### src/rtl/fifo_burst_reader_pkg.sv
// fifo_burst_reader_pkg
//   Shared types for the FIFO burst reader: FSM state encoding, the per-beat
//   tag bits carried alongside data in the output buffer, and buffer depth.
package fifo_burst_reader_pkg;

    typedef enum logic [1:0] {
        IDLE  = 2'd0,
        BURST = 2'd1,
        PAD   = 2'd2
    } state_t;

    // Data-independent part of a buffered beat; the data field is added by a
    // WIDTH-parameterised typedef inside the modules.
    typedef struct packed {
        logic pad;
        logic last;
    } beat_tag_t;

    localparam int OBUF_DEPTH = 2;

endpackage

### src/rtl/fifo_burst_reader_obuf.sv
// fifo_burst_reader_obuf
//   Two-entry output buffer between the burst FSM and the valid/ready stream.
//   Ports:
//     clk, rst    clock, asynchronous active-high reset
//     push        write push_data (ignored when full)
//     push_data   entry to store
//     pop         remove head entry (ignored when empty)
//     head        current head entry
//     count       number of stored entries, 0..2
module fifo_burst_reader_obuf
    import fifo_burst_reader_pkg::*;
#(
    parameter int ENTRY_W = 10
) (
    input  logic               clk,
    input  logic               rst,
    input  logic               push,
    input  logic [ENTRY_W-1:0] push_data,
    input  logic               pop,
    output logic [ENTRY_W-1:0] head,
    output logic [1:0]         count
);

    logic [ENTRY_W-1:0] mem [OBUF_DEPTH];
    logic               wr_ptr;
    logic               rd_ptr;
    logic               do_push;
    logic               do_pop;

    assign do_push = push && (count != 2'(OBUF_DEPTH));
    assign do_pop  = pop && (count != 2'd0);
    assign head    = mem[rd_ptr];

    always_ff @(posedge clk or posedge rst) begin
        if (rst) begin
            mem[0] <= '0;
            mem[1] <= '0;
            wr_ptr <= 1'b0;
            rd_ptr <= 1'b0;
            count  <= 2'd0;
        end else begin
            if (do_push) begin
                mem[wr_ptr] <= push_data;
                wr_ptr      <= ~wr_ptr;
            end
            if (do_pop)
                rd_ptr <= ~rd_ptr;
            count <= count + {1'b0, do_push} - {1'b0, do_pop};
        end
    end

endmodule

### src/rtl/fifo_burst_reader.sv
// fifo_burst_reader
//   Drains a show-ahead FIFO and re-emits its words as fixed BURST_LEN-beat
//   bursts on a valid/ready stream. A burst starved for TIMEOUT empty cycles
//   is completed with zero pad beats.
//   Ports:
//     clk, rst          clock, asynchronous active-high reset
//     fifo_empty        FIFO empty flag
//     fifo_rd_data      FIFO head word, sampled when fifo_rd_en=1
//     fifo_rd_en        FIFO read strobe
//     m_valid/m_ready   output stream handshake
//     m_data            beat data (0 on pad beats)
//     m_last            final beat of a burst
//     m_pad             pad beat
//     busy              FSM not idle
module fifo_burst_reader
    import fifo_burst_reader_pkg::*;
#(
    parameter int WIDTH     = 8,
    parameter int BURST_LEN = 4,
    parameter int TIMEOUT   = 16
) (
    input  logic             clk,
    input  logic             rst,
    input  logic             fifo_empty,
    input  logic [WIDTH-1:0] fifo_rd_data,
    output logic             fifo_rd_en,
    output logic             m_valid,
    input  logic             m_ready,
    output logic [WIDTH-1:0] m_data,
    output logic             m_last,
    output logic             m_pad,
    output logic             busy
);

    typedef struct packed {
        logic [WIDTH-1:0] data;
        beat_tag_t        tag;
    } entry_t;

    localparam int BW = (BURST_LEN > 1) ? $clog2(BURST_LEN) : 1;
    localparam int EW = $clog2(TIMEOUT + 1);

    state_t          state, state_nxt;
    logic [BW-1:0]   beat_cnt, beat_cnt_nxt;
    logic [EW-1:0]   empty_cnt, empty_cnt_nxt;
    logic [1:0]      ob_count;
    logic            ob_room;
    logic            push;
    logic            is_last;
    entry_t          push_e;
    entry_t          head_e;

    // Room is judged on the registered count only, so m_ready never reaches
    // fifo_rd_en combinationally.
    assign ob_room = ob_count < 2'(OBUF_DEPTH);
    assign is_last = beat_cnt == BW'(BURST_LEN - 1);

    always_ff @(posedge clk or posedge rst) begin
        if (rst) begin
            state     <= IDLE;
            beat_cnt  <= '0;
            empty_cnt <= '0;
        end else begin
            state     <= state_nxt;
            beat_cnt  <= beat_cnt_nxt;
            empty_cnt <= empty_cnt_nxt;
        end
    end

    always_comb begin
        state_nxt     = state;
        beat_cnt_nxt  = beat_cnt;
        empty_cnt_nxt = empty_cnt;
        fifo_rd_en    = 1'b0;
        push          = 1'b0;
        push_e        = '0;

        case (state)
            IDLE: begin
                if (!fifo_empty)
                    state_nxt = BURST;
            end
            BURST: begin
                if (!fifo_empty && ob_room) begin
                    fifo_rd_en      = 1'b1;
                    push            = 1'b1;
                    push_e.data     = fifo_rd_data;
                    push_e.tag.last = is_last;
                    empty_cnt_nxt   = '0;
                end else if (fifo_empty) begin
                    if (empty_cnt != EW'(TIMEOUT))
                        empty_cnt_nxt = empty_cnt + 1'b1;
                    if (empty_cnt_nxt == EW'(TIMEOUT))
                        state_nxt = PAD;
                end
            end
            PAD: begin
                if (ob_room) begin
                    push            = 1'b1;
                    push_e.tag.pad  = 1'b1;
                    push_e.tag.last = is_last;
                end
            end
            default: state_nxt = IDLE;
        endcase

        // Closing push ends the burst; a new one can start only from IDLE.
        if (push) begin
            if (is_last) begin
                beat_cnt_nxt  = '0;
                empty_cnt_nxt = '0;
                state_nxt     = IDLE;
            end else begin
                beat_cnt_nxt = beat_cnt + 1'b1;
            end
        end
    end

    fifo_burst_reader_obuf #(
        .ENTRY_W($bits(entry_t))
    ) u_obuf (
        .clk       (clk),
        .rst       (rst),
        .push      (push),
        .push_data (push_e),
        .pop       (m_ready),
        .head      (head_e),
        .count     (ob_count)
    );

    assign m_valid = ob_count != 2'd0;
    assign m_data  = head_e.data;
    assign m_pad   = head_e.tag.pad;
    assign m_last  = head_e.tag.last;
    assign busy    = state != IDLE;

endmodule

### config.mk
export PLATFORM = ihp-sg13g2
export DESIGN_NAME = fifo_burst_reader
export DESIGN_NICKNAME = d
export VERILOG_FILES = /design/src/rtl/fifo_burst_reader_pkg.sv /design/src/rtl/fifo_burst_reader_obuf.sv /design/src/rtl/fifo_burst_reader.sv
export SDC_FILE = /design/constraint.sdc
export NUM_CORES = 1
export LEC_CHECK = 0
export BUFFER_PORTS_ARGS = -buffer_cell sg13g2_buf_4
export CAP_MARGIN = 0
export CORE_ASPECT_RATIO = 0.75
export CORE_MARGIN = 20
export CORE_UTILIZATION = 45
export DETAILED_ROUTE_END_ITERATION = 6
export PLACE_DENSITY = 0.74
export SLEW_MARGIN = 25
export SYNTH_ARGS = -nofsm -noshare
export SYNTH_HDL_FRONTEND = slang
export SYNTH_SLANG_ARGS = --single-unit
### constraint.sdc
create_clock -name clk -period 1.2 [get_ports clk]
set_input_delay 0.12 -clock clk [delete_from_list [all_inputs] [get_ports clk]]
set_output_delay 0.12 -clock clk [all_outputs]
set_load 0.02 [all_outputs]
[Word-level counts from Yosys, hierarchy flattened]
Index checks and enable logic that the tools add are counted.
W data, S select, Z words.
Word-level totals
  bits in registers: 33
  latch bits: 0
  bits in writable memories: 0
  bits in read-only memories: 0
  input bits: 12
  output and inout bits: 13
  memories: 0
Operators by class
  add/sub/neg operators: 4
  $mul: 0
  divide/modulo/power cells: 0
  magnitude comparators: 4
  equal/unequal tests: 6
  shift operators: 0
  mux-type cells: 33
  bitwise operators: 4
  reductions and logical operators: 8
Operators with widths (count)
  $mux W5: 9
  $mux W10: 4
  $bwmux W20: 1
  $mux W2: 8
  $mux W8: 2
  $demux W10 S1: 1
  $pmux W2 S3: 1
  $add A5 B1 Y5 const B: 1
  $eq A5 B5 Y1 const B: 1
  $mux W1: 5
  $ne A5 B5 Y1 const B: 1
  $eq A2 B2 Y1 const B: 2
  $ge A2 B2 Y1 const B: 2
  $logic_and A1 B1 Y1: 4
  $not A1 Y2: 2
  $pmux W1 S2: 2
  $reduce_bool A2 Y1: 2
  $add A2 B1 Y2: 1
  $add A2 B1 Y2 const B: 1
  $eq A2 B1 Y1 const B: 1
  $logic_not A2 Y1: 1
  $lt A2 B1 Y1 const B: 1
  $lt A2 B2 Y1 const B: 1
  $ne A2 B2 Y1 const B: 1
  3 further kinds: 4

[Longest topological paths before layout]
Gate-level depths: netlist of run 1.
  depth in word-level cells: 12
  mapped depth: 7

[By module]
A second synthesis of run 1 with hierarchy kept.
Second synthesis, totals
  cells, all modules: 144
  area total of the unflattened synthesis: 2944.8 um^2
By module, submodules not included
  fifo_burst_reader_obuf: instances 1, cells each 77, area an instance 1939.6 um^2, seq. area each 1175.7 um^2
  fifo_burst_reader: instances 1, cells each 67, area an instance 1005.2 um^2, seq. area each 440.9 um^2

[Worst setup path after synthesis of run 1]
OpenSTA, ideal clock, no wires.
  path kind: reg2reg
  start point: reg state[0]
  end point: reg u_obuf.mem[12] (netlist name)
  library setup time: 0.131 ns
  data arrival time: 0.859 ns
  required time: 1.069 ns
  slack: 0.210 ns
  stages on the path, launching flop included: 6
  path buffers: 1
  clock period less this slack: 0.990 ns
  path through: dfrbpq_1 > buf_8 > inv_4 > nor4_2 > nand2_2 > o21ai_1
Between the ends
  word-level cells in the longest chain between the ends: 3
  elaborated cells between the ends (all ways): 6
  those cells by class: eq/ne: 2; mux: 3; reduce/logical: 1
Ends and longest elaborated chain
  start: declaration: line fifo_burst_reader.sv:43  | state_t state, state_nxt;
  start signal: assignment: line fifo_burst_reader.sv:64  | state <= state_nxt;
  $eq A2 B2 Y1 or $eq A2 B1 Y1 (tied branches): line fifo_burst_reader.sv:78  | case (state)
  $pmux W1 S2 or $mux W8 (tied branches): line fifo_burst_reader.sv:78
  $logic_and A1 B1 Y1 or $bwmux W20 (tied branches): line fifo_burst_reader_obuf.sv:30, fifo_burst_reader_obuf.sv:43
  end signal: indexed assignment: line fifo_burst_reader_obuf.sv:43  | mem[wr_ptr] <= push_data;
  end: declaration: line fifo_burst_reader_obuf.sv:24  | logic [ENTRY_W-1:0] mem [OBUF_DEPTH];
Several ways; a longest one is shown, not always the timed one.
A chain may end at the register's enable or synchronous reset.

[Worst setup path after layout of run 1]
  start point: reg state[0]
  end point: out fifo_rd_en
Between the ends
  word-level cells in the longest chain between the ends: 2
Ends and longest elaborated chain
  $eq A2 B1 Y1: line fifo_burst_reader.sv:78
  $mux W1: line fifo_burst_reader.sv:78
  end: declaration: line fifo_burst_reader.sv:26  | output logic fifo_rd_en,
Every way passes these cells.

==> impl_summary.txt, run 1 <==
----------------------------------------------------
[Run status]
  Run status ... completed

[Place]
  Weighted congestion at the end of routability-driven global placement ... 0.489
  Half-perimeter wire length after placement ... 3830 um
  Minimum setup slack after placement ... 0.146 ns
  Port-buffer cells ... 24
  Number of placed instances, taps included ... 200

[Global route]
  Initial antenna violation count ... 0
  Overall Global Routing Usage ... 5.11%
  Remaining Overflow, GRT ... 0
  Via count of the first global-routing pass ... 1361
  Maximum number of pins on one net before global-route repair ... 9
  Wire length of the first global-routing pass ... 8150 um

[STA]
  Hold slack final ... 0.0812 ns
  Setup slack of the critical path after layout ... 0.114 ns
  Transition time at the pin with the least slew margin ... 0.278 ns
  RSZ-0062 raised after global routing ... no
  Headroom to the max-slew limit ... 88.9%
  Final clock skew ... 0.00343 ns
  Final Hold Viols ... 0
  Number of max-fanout violations in the final report ... 0
  Final Max Tran Viols ... 0
  Period minus WS final ... 1.09 ns
  Setup TNS Final ... 0 ns
  Max Clock Freq ... 921 MHz
  Count of final setup violators ... 0
  Final cycle utilization of the critical path ... 90.5%

[Synthesis]
  Commonest register cell after synthesis ... sg13g2_dfrbpq_1
  Basic-gate share of the synthesized area counting and, or, nand and nor cells ... 17.9%
  Portion of the post-synthesis area used by sequential elements ... 55.1%
  Gate count after technology mapping ... 170
  Synthesized area ... 2930 um^2
  Yosys reg bits ... 33
  Xor/xnor cell area share of the yosys netlist ... 3.96%
  Multiplexer fraction of the synthesized cell area ... 6.18%
  Post-synth cell types ... 27
  Total of warnings raised by yosys ... 1
  Complex-gate fraction of the synthesized area ... 11.6%
  Number of nets in the synthesized netlist ... 182
  Mean cell area of the mapped netlist ... 17.3 um^2
  Dominant combinational cell family by area after synthesis ... simple AND/OR/NAND/NOR gates

[CTS]
  Clock Sinks ... 33
  Clock Tree Root ... sg13g2_buf_4
  PostCTS Resize Cnt ... 0
  Clock Latency Late Sink ... 0.22 ns
  Number of buffers inserted for hold repair after clock tree synthesis ... 0
  CTS tree ... built
  Post-CTS Setup Repair Bufs ... 0
  Buffer depth of the longest clock path ... 2
  Maximum level of the CTS H-tree ... 3
  CTS clk-pin slew, worst paths ... 0.04 ns
  Total clock buffers created by CTS ... 9

[Final layout]
  Most frequent cells in the layout ... 33 x sg13g2_dfrbpq_1, 33 x sg13g2_buf_4, 26 x sg13g2_nand2_1
  FILL cells ... 335
  Sequential Area ... 1620 um^2
  Fraction of layout cells with a size suffix above 1 ... 18.5%
  Count of placed standard cells in the final layout, fillers left out ... 216
  Number of nets at the end of the flow ... 223
  Combined area of the multi-input logic cells ... 1160 um^2
  Synthesis-to-layout area growth ... 19.2%
  Antenna fix cells ... 0

[Routing]
  DR iter-0 viols ... 54
  Remaining design rule violation count ... 0
  Number of vias after detailed routing ... 1275
  Ratio of routed vias to standard cells ... 5.90
  First-pass detailed-route iteration total ... 4
  Routed wirelength normalized by instance count ... 23.0 um
  DRT Wirelength ... 4970 um
  DRT antenna net count ... 0

[Worst hold path]
  Hold Crit Endpoint ... u_obuf.mem[16]$_DFFE_PP0P_
  Hold Path Origin ... fifo_rd_data[4]
  Class of the most critical hold timing path ... input pin to register
  Cells on Worst Hold Path ... 3

[Die]
  FP Rows ... 17
  Tapcells inserted ... 0
  Die W ... 133 um
  Die area ... 14600 um^2
  Die Y-Extent ... 110 um
  Placeable Area ... 5950 um^2
  Initial Util ... 49.3%
  I/O pin total ... 25

[Flow run]
  Number of max-cap violations ... 0

[Pwr]
  Power per standard cell area ... 1140 nW/um^2
  VDD IR max ... 8820 uV
  Leak ... 173 nW
  Total power of the final layout ... 0.00398 W

[Setup path]
  Maximum cell stage delay along the critical path ... 0.27 ns
  Startpoint of the worst register-to-register path ... state[0]$_DFF_PP0_
  Depth of the most critical reg-to-reg path ... 5
  Critical setup path kind ... register to output pin
  Internal reg-to-reg setup slack ... 0.13 ns
  Endpoint of the most critical register-to-register path ... empty_cnt[4]$_DFF_PP0_
  WP data arrival ... 0.97 ns
  Endpoint required time on the critical path ... 1.08 ns
  CP Capture Type ... output pin
  Cell type of the slowest stage on the worst timing path ... sg13g2_dfrbpq_1
  Crit path cell chain ... inv_4 -> nor4_2 -> buf_4
  Startpoint kind of the worst setup timing path ... register
  Maximum fanout along the worst path ... 8

----------------------------------------------------
Yosys cell counts, drive strengths merged, types with 3 or more instances:
master / instances / share of area [%]
nand2b: 3 / 0.93
nand3b: 3 / 1.3
inv: 15 / 3.0
a22oi: 3 / 1.1
nand3: 4 / 1.2
nor2: 9 / 2.2
o21ai: 24 / 7.4
buf: 7 / 2.4
dfrbpq: 33 / 55
xnor2: 7 / 3.5
nor2b: 3 / 0.93
a21oi: 7 / 2.2
or2: 5 / 1.5
nand2: 28 / 7.2
mux2: 10 / 6.2
critical path, delay by kind of cell, from the launching register on:
kind	cells	cell delay (ns)
buffers and inverters	2	0.22
flip-flops	1	0.27
AND/OR/NAND/NOR	1	0.24
worst max path at each step:
stage	start	to	slack, ns	cells after the start
floorplan	state[0]$_DFF_PP0_	u_obuf.mem[12]$_DFFE_PP0P_	0.21	5
global placement	u_obuf.wr_ptr$_DFFE_PP0P_	u_obuf.mem[4]$_DFFE_PP0P_	0.19	5
detailed placement	state[0]$_DFF_PP0_	empty_cnt[4]$_DFF_PP0_	0.15	5
CTS	state[0]$_DFF_PP0_	fifo_rd_en	0.10	3
global route	state[0]$_DFF_PP0_	empty_cnt[4]$_DFF_PP0_	0.02	5
finish	state[0]$_DFF_PP0_	fifo_rd_en	0.11	3
layer usage:
metal	global-route usage, %	routed length (um)	vias up
Metal5	0	0	-
Metal4	0.128	132	0
Metal3	8.10	2170	23
Metal2	12.8	2660	577
Metal1	-	-	675
through the flow:
stage | instance area, um^2 | util (%)
3_3_place_gp | 3330 | 55.9
2_1_floorplan | 2930 | -
6_report | 3500 | 58.7
5_1_grt | 3500 | 58.7
4_1_cts | 3500 | 58.7
3_5_place_dp | 3330 | 55.9
registers in the layout (all words and copies together), names as in the netlist:
register and count:
beat_cnt 2, u_obuf.count 2, u_obuf.wr_ptr 1, state 2, u_obuf.mem 20, u_obuf.rd_ptr 1, empty_cnt 5
power breakdown:
| group | internal [W] | switching (W) | total, W |
|---|---|---|---|
| Clock | 0.000292 | 0.000273 | 0.000565 |
| Combinational | 0.000601 | 0.000586 | 0.00119 |
| Sequential | 0.00203 | 0.000197 | 0.00223 |
kinds of logic (layout without fill, tap and decap cells):
family / count (synthesis) / count (layout)
AND/OR/NAND/NOR: 61 / 61
AO/OA/AOI/OAI: 36 / 36
flip-flops: 33 / 33
buffers and inverters: 22 / 68
multiplexers: 10 / 10
XOR/XNOR: 8 / 8
final cells by class:
class                      count  share of cell area, %
clock buffer                   9                   3.74
sequential                    33                   46.2
clock inverter                 7                   1.09
timing repair buffer          37                   13.2
multi-input combinational    115                   33.2
inverter                      15                   2.49
Power figures use the tool's default switching activity.
==> inputs of run 2 (changes only) <==
--- a/config.mk
+++ b/config.mk
@@ -7,11 +7,13 @@
 export LEC_CHECK = 0
 export BUFFER_PORTS_ARGS = -buffer_cell sg13g2_buf_4
 export CAP_MARGIN = 0
+export CELL_PAD_IN_SITES_DETAIL_PLACEMENT = 0
+export CELL_PAD_IN_SITES_GLOBAL_PLACEMENT = 1
 export CORE_ASPECT_RATIO = 0.75
 export CORE_MARGIN = 20
 export CORE_UTILIZATION = 45
 export DETAILED_ROUTE_END_ITERATION = 6
-export PLACE_DENSITY = 0.74
+export PLACE_DENSITY = 0.87
 export SLEW_MARGIN = 25
 export SYNTH_ARGS = -nofsm -noshare
 export SYNTH_HDL_FRONTEND = slang
==> run 2 against run 1 <==
Count of clock-buffer cells in the layout unchanged. Register-to-register slack got worse by 0.03 ns. Core utilization grew 0.40 points. Clock skew increased by 0.0043 ns. Largest cell class unchanged. Largest power group unchanged.
==> impl_summary.txt, run 2 (synthesized netlist as in run 1, its figures left out) <==
----------------------------------------------------
[CTS]
  Number of buffers inserted for hold repair after clock tree synthesis ... 0
  Maximum level of the CTS H-tree ... 3
  CTS clk-pin slew, worst paths ... 0.04 ns
  CTS tree ... built
  Clock Latency Late Sink ... 0.22 ns
  Buffer depth of the longest clock path ... 2
  Clock Tree Root ... sg13g2_buf_4
  Total clock buffers created by CTS ... 9
  Clock Sinks ... 33

[Final layout]
  Fraction of layout cells with a size suffix above 1 ... 19.3%
  Commonest non-fill, non-tap cell in the layout ... sg13g2_buf_4
  Final cell area excluding filler cells ... 3520 um^2
  Antenna fix cells ... 0
  Number of nets at the end of the flow ... 225
  Synthesis-to-layout area growth ... 20.0%
  Largest registers ... u_obuf.mem (20), empty_cnt (5)
  Reg with most FFs ... u_obuf.mem
  Most frequent cells in the layout ... 34 x sg13g2_buf_4, 33 x sg13g2_dfrbpq_1, 26 x sg13g2_nand2_1
  Max FFs per register ... 20

[Setup path]
  Endpoint of the most critical register-to-register path ... u_obuf.count[0]$_DFF_PP0_
  Critical setup path kind ... register to register
  Endpoint required time on the critical path ... 1.28 ns
  Cell type of the slowest stage on the worst timing path ... sg13g2_dfrbpq_1
  Startpoint kind of the worst setup timing path ... register
  Maximum cell stage delay along the critical path ... 0.24 ns
  Crit path cell chain ... o21ai_1 -> and2_1 -> nand2b_1 -> o21ai_1
  Depth of the most critical reg-to-reg path ... 4
  WP data arrival ... 1.18 ns
  Internal reg-to-reg setup slack ... 0.1 ns
  Cell occurring most often along the worst timing path ... sg13g2_o21ai_1
  Startpoint of the worst register-to-register path ... state[1]$_DFF_PP0_
  Maximum fanout along the worst path ... 7
  CP Capture Type ... register
  Buf/Inv on CP ... 0
  Top cell family by delay on the critical path ... compound AO/OA/AOI/OAI gates

[Place]
  Placed cell area ... 3330 um^2
  Port-buffer cells ... 24
  Half-perimeter wire length after placement ... 4010 um
  Weighted congestion at the end of routability-driven global placement ... 0.497

[Worst hold path]
  Class of the most critical hold timing path ... input pin to register
  Hold Path Origin ... fifo_rd_data[6]
  Cells on Worst Hold Path ... 3
  Hold Crit Endpoint ... u_obuf.mem[18]$_DFFE_PP0P_

[STA]
  Max Clock Freq ... 906 MHz
  RSZ-0062 raised after global routing ... no
  Final clock skew ... 0.00770 ns
  Final Max Tran Viols ... 0
  Count of final setup violators ... 0
  Number of max-fanout violations in the final report ... 0
  Period minus WS final ... 1.10 ns
  Hold slack final ... 0.0896 ns
  Final Hold Viols ... 0
  Final cycle utilization of the critical path ... 91.9%
  Transition time at the pin with the least slew margin ... 0.266 ns
  Setup TNS Final ... 0 ns
  Headroom to the max-slew limit ... 89.4%

[Pwr]
  VDD IR max ... 8100 uV
  Leak ... 173 nW
  Power per standard cell area ... 1140 nW/um^2

[Routing]
  Remaining design rule violation count ... 0
  DRT Wirelength ... 5280 um
  Ratio of routed vias to standard cells ... 6.03
  Number of vias after detailed routing ... 1315
  DR iter-0 viols ... 67
  DRT antenna net count ... 0
  First-pass detailed-route iteration total ... 4
  Routed wirelength normalized by instance count ... 24.2 um

[Global route]
  Routing usage on Metal2 ... 13.5%
  Overall Global Routing Usage ... 5.24%
  Maximum number of pins on one net before global-route repair ... 9
  Metal4 layer usage reported by global route ... 0%
  Wire length of the first global-routing pass ... 8400 um
  Initial antenna violation count ... 0
  Most Crowded Layer GR ... Metal2
  Remaining Overflow, GRT ... 0
  Via count of the first global-routing pass ... 1365
  GR Util Metal3 ... 8.10%

[Die]
  Die area ... 14600 um^2
  Die Y-Extent ... 110 um
  Placeable Area ... 5950 um^2
  FP Rows ... 17
  Die W ... 133 um
  I/O pin total ... 25
  Initial Util ... 49.3%
  Tapcells inserted ... 0

[Flow run]
  Number of max-cap violations ... 0

[Run status]
  Run status ... completed

----------------------------------------------------
run 2: cell types whose count changed in the layout (fill, tap and decap cells not counted):
cell | before | now
sg13g2_buf_2 | 2 | 3
sg13g2_buf_4 | 33 | 34
run 2: power by group:
group          total, W  internal (W)  switching [W]
sequential      0.00225       0.00203       0.000214
clock          0.000569      0.000292       0.000277
combinational   0.00121      0.000606       0.000605
total           0.00403       0.00293        0.00110
run 2: per-stage QoR:
stage                     utilization, %  total power (W)  cells  setup WS [ns]
final                               59.1          0.00403    218         0.0968
after global placement              55.9          0.00342    200          0.156
after detailed placement            55.9          0.00347    200          0.111
after CTS                           58.8          0.00405    216         0.0911
after floorplan                        -          0.00299    170          0.210
after global routing                59.1          0.00423    218         0.0208
run 2: worst max-delay path by stage:
| stage | startpoint | end | cells after the start |
|---|---|---|---|
| finish | state[1]$_DFF_PP0_ | u_obuf.count[0]$_DFF_PP0_ | 4 |
| global route | state[0]$_DFF_PP0_ | fifo_rd_en | 3 |
| CTS | state[0]$_DFF_PP0_ | fifo_rd_en | 3 |
| detailed placement | state[0]$_DFF_PP0_ | empty_cnt[2]$_DFF_PP0_ | 5 |
| global placement | state[0]$_DFF_PP0_ | empty_cnt[4]$_DFF_PP0_ | 5 |
| floorplan | state[0]$_DFF_PP0_ | u_obuf.mem[12]$_DFFE_PP0P_ | 5 |
run 2: per-layer routing:
metal	vias to the layer above	routed length [um]
Metal4	0	123
Metal2	604	2840
Metal1	683	-
Metal3	28	2310
Metal5	-	0
run 2: worst reg2reg max path, stage by stage, from the launching register on:
cell and delay [ns]:
sg13g2_dfrbpq_1 0.24, sg13g2_o21ai_1 0.22, sg13g2_and2_1 0.20, sg13g2_nand2b_1 0.15, sg13g2_o21ai_1 0.15
run 2: area by class of cell:
type                            instances  area [um^2]
Clock buffer                            9          131
Inverter                               15         87.1
Fill cell                             313         2430
Timing Repair Buffer                   39          486
Clock inverter                          7         38.1
Multi-Input combinational cell        115         1160
Sequential cell                        33         1620
run 2: what timing repair did:
| item | in CTS | in global routing |
|---|---|---|
| resized for setup | 0 | 0 |
| endpoints found under the setup margin | 0 | 3 |
| setup buffers | 0 | 2 |
==> inputs of run 3 (changes only) <==
--- a/config.mk
+++ b/config.mk
@@ -13,7 +13,7 @@
 export CORE_MARGIN = 20
 export CORE_UTILIZATION = 45
 export DETAILED_ROUTE_END_ITERATION = 6
-export PLACE_DENSITY = 0.87
+export PLACE_DENSITY_LB_ADDON = 0.1
 export SLEW_MARGIN = 25
 export SYNTH_ARGS = -nofsm -noshare
 export SYNTH_HDL_FRONTEND = slang
==> run 3 against run 2 <==
Sequential share of layout area grew 0.36 points. Largest cell class unchanged. Critical path type is now register to output pin. Global-route usage grew 0.31 points. Critical path depth shrank 1.
==> impl_summary.txt, run 3 (synthesized netlist as in run 1, its figures left out) <==
----------------------------------------------------
[CTS]
  Clock Tree Root ... sg13g2_buf_4
  Number of buffers inserted for hold repair after clock tree synthesis ... 0
  Buffer depth of the longest clock path ... 2
  Total clock buffers created by CTS ... 9
  Clock Latency Late Sink ... 0.22 ns
  Maximum level of the CTS H-tree ... 3
  CTS tree ... built
  CTS clk-pin slew, worst paths ... 0.04 ns
  Clock Sinks ... 33

[Global route]
  Initial antenna violation count ... 0
  Remaining Overflow, GRT ... 0
  Metal4 layer usage reported by global route ... 0%
  Most Crowded Layer GR ... Metal2
  Wire length of the first global-routing pass ... 8950 um
  Overall Global Routing Usage ... 5.56%
  GR Util Metal3 ... 9.51%
  Routing usage on Metal2 ... 13.1%
  Via count of the first global-routing pass ... 1419
  Maximum number of pins on one net before global-route repair ... 9

[Setup path]
  Maximum fanout along the worst path ... 8
  WP data arrival ... 0.98 ns
  Internal reg-to-reg setup slack ... 0.11 ns
  Last element of the critical path ... m_data[0]
  Endpoint required time on the critical path ... 1.08 ns
  Critical setup path kind ... register to output pin
  Depth of the most critical reg-to-reg path ... 6
  Cell type of the slowest stage on the worst timing path ... sg13g2_dfrbpq_1
  CP Capture Type ... output pin
  Endpoint of the most critical register-to-register path ... u_obuf.mem[13]$_DFFE_PP0P_
  Crit path cell chain ... buf_2 -> mux2_1 -> buf_4
  CP startpoint ... u_obuf.rd_ptr$_DFFE_PP0P_
  Startpoint kind of the worst setup timing path ... register
  Maximum cell stage delay along the critical path ... 0.33 ns
  Startpoint of the worst register-to-register path ... state[0]$_DFF_PP0_

[Die]
  I/O pin total ... 25
  Die Y-Extent ... 110 um
  FP Rows ... 17
  Initial Util ... 49.3%
  Die area ... 14600 um^2
  Placeable Area ... 5950 um^2
  Die W ... 133 um
  Tapcells inserted ... 0

[Routing]
  Routed wirelength normalized by instance count ... 24.8 um
  DRT Wirelength ... 5370 um
  DRT antenna net count ... 0
  Remaining design rule violation count ... 0
  First-pass detailed-route iteration total ... 4
  DR iter-0 viols ... 113
  Ratio of routed vias to standard cells ... 5.99
  Number of vias after detailed routing ... 1299

[Place]
  Half-perimeter wire length after placement ... 4000 um
  Weighted congestion at the end of routability-driven global placement ... 0.485
  Port-buffer cells ... 24

[STA]
  Count of final setup violators ... 0
  Period minus WS final ... 1.10 ns
  Final Max Tran Viols ... 0
  Final clock skew ... 0.00639 ns
  Max Clock Freq ... 910 MHz
  Headroom to the max-slew limit ... 89.0%
  Transition time at the pin with the least slew margin ... 0.276 ns
  RSZ-0062 raised after global routing ... no
  Final cycle utilization of the critical path ... 91.5%
  Final Hold Viols ... 0
  Setup TNS Final ... 0 ns
  Number of max-fanout violations in the final report ... 0

[Final layout]
  Reg with most FFs ... u_obuf.mem
  Synthesis-to-layout area growth ... 19.0%
  Number of nets at the end of the flow ... 224
  Max FFs per register ... 20
  Fraction of layout cells with a size suffix above 1 ... 19.4%
  Final cell utilization of the core ... 58.7%
  Largest registers ... u_obuf.mem (20), empty_cnt (5)
  Antenna fix cells ... 0
  Most frequent cells in the layout ... 33 x sg13g2_dfrbpq_1, 33 x sg13g2_buf_4, 26 x sg13g2_nand2_1

[Run status]
  Run status ... completed

[Worst hold path]
  Class of the most critical hold timing path ... input pin to register
  Cells on Worst Hold Path ... 3

[Pwr]
  Power per standard cell area ... 1150 nW/um^2
  Leak ... 169 nW
  VDD IR max ... 11600 uV

[Flow run]
  Number of max-cap violations ... 0

----------------------------------------------------
-- run 3: worst min path at each step --
| stage | start | end | slack, ns |
|---|---|---|---|
| finish | fifo_rd_data[7] | u_obuf.mem[9]$_DFFE_PP0P_ | 0.09 |
| global route | fifo_rd_data[7] | u_obuf.mem[9]$_DFFE_PP0P_ | 0.07 |
| CTS | fifo_rd_data[7] | u_obuf.mem[9]$_DFFE_PP0P_ | 0.08 |
| detailed placement | u_obuf.mem[16]$_DFFE_PP0P_ | u_obuf.mem[16]$_DFFE_PP0P_ | 0.28 |
| global placement | u_obuf.mem[12]$_DFFE_PP0P_ | u_obuf.mem[12]$_DFFE_PP0P_ | 0.27 |
| floorplan | m_ready | u_obuf.rd_ptr$_DFFE_PP0P_ | 0.23 |
-- run 3: stage by stage --
step | instances | power [W] | hold slack, ns | worst slack [ns] | cell area (um^2)
after CTS | 217 | 0.00405 | 0.0835 | 0.0735 | 3490
after global routing | 217 | 0.00425 | 0.0691 | 0.0180 | 3490
final | 217 | 0.00402 | 0.0909 | 0.102 | 3490
after floorplan | 170 | 0.00299 | 0.235 | 0.210 | 2930
after detailed placement | 201 | 0.00347 | 0.278 | 0.149 | 3320
after global placement | 201 | 0.00344 | 0.272 | 0.182 | 3320
-- run 3: cell type report --
type | count | area (um^2)
repair buffers | 38 | 457
flip-flops and latches | 33 | 1620
clock inverters | 7 | 38.1
clock buffers | 9 | 131
inverters | 15 | 87.1
multi-input cells | 115 | 1160
fillers | 341 | 2460
-- run 3: report_power, final --
part / switching, W / internal, W
Clock: 0.000283 / 0.000292
Sequential: 0.000193 / 0.00203
Combinational: 0.000611 / 0.000609
-- run 3: repair_timing --
action	CTS	global route
endpoints found under the setup margin	0	1
resized for setup	0	1
setup buffers	0	0
endpoints found under the hold margin	0	0
-- run 3: metal layers --
| metal | wire length, um | vias up |
|---|---|---|
| Metal5 | 0 | - |
| Metal4 | 82 | 0 |
| Metal3 | 2580 | 14 |
| Metal2 | 2710 | 607 |
| Metal1 | - | 678 |
-- run 3: critical path: cells and delay by family (launching register included) --
kind / cells / cell delay, ns
mux: 1 / 0.17
flops: 1 / 0.33
buf+inv: 2 / 0.26
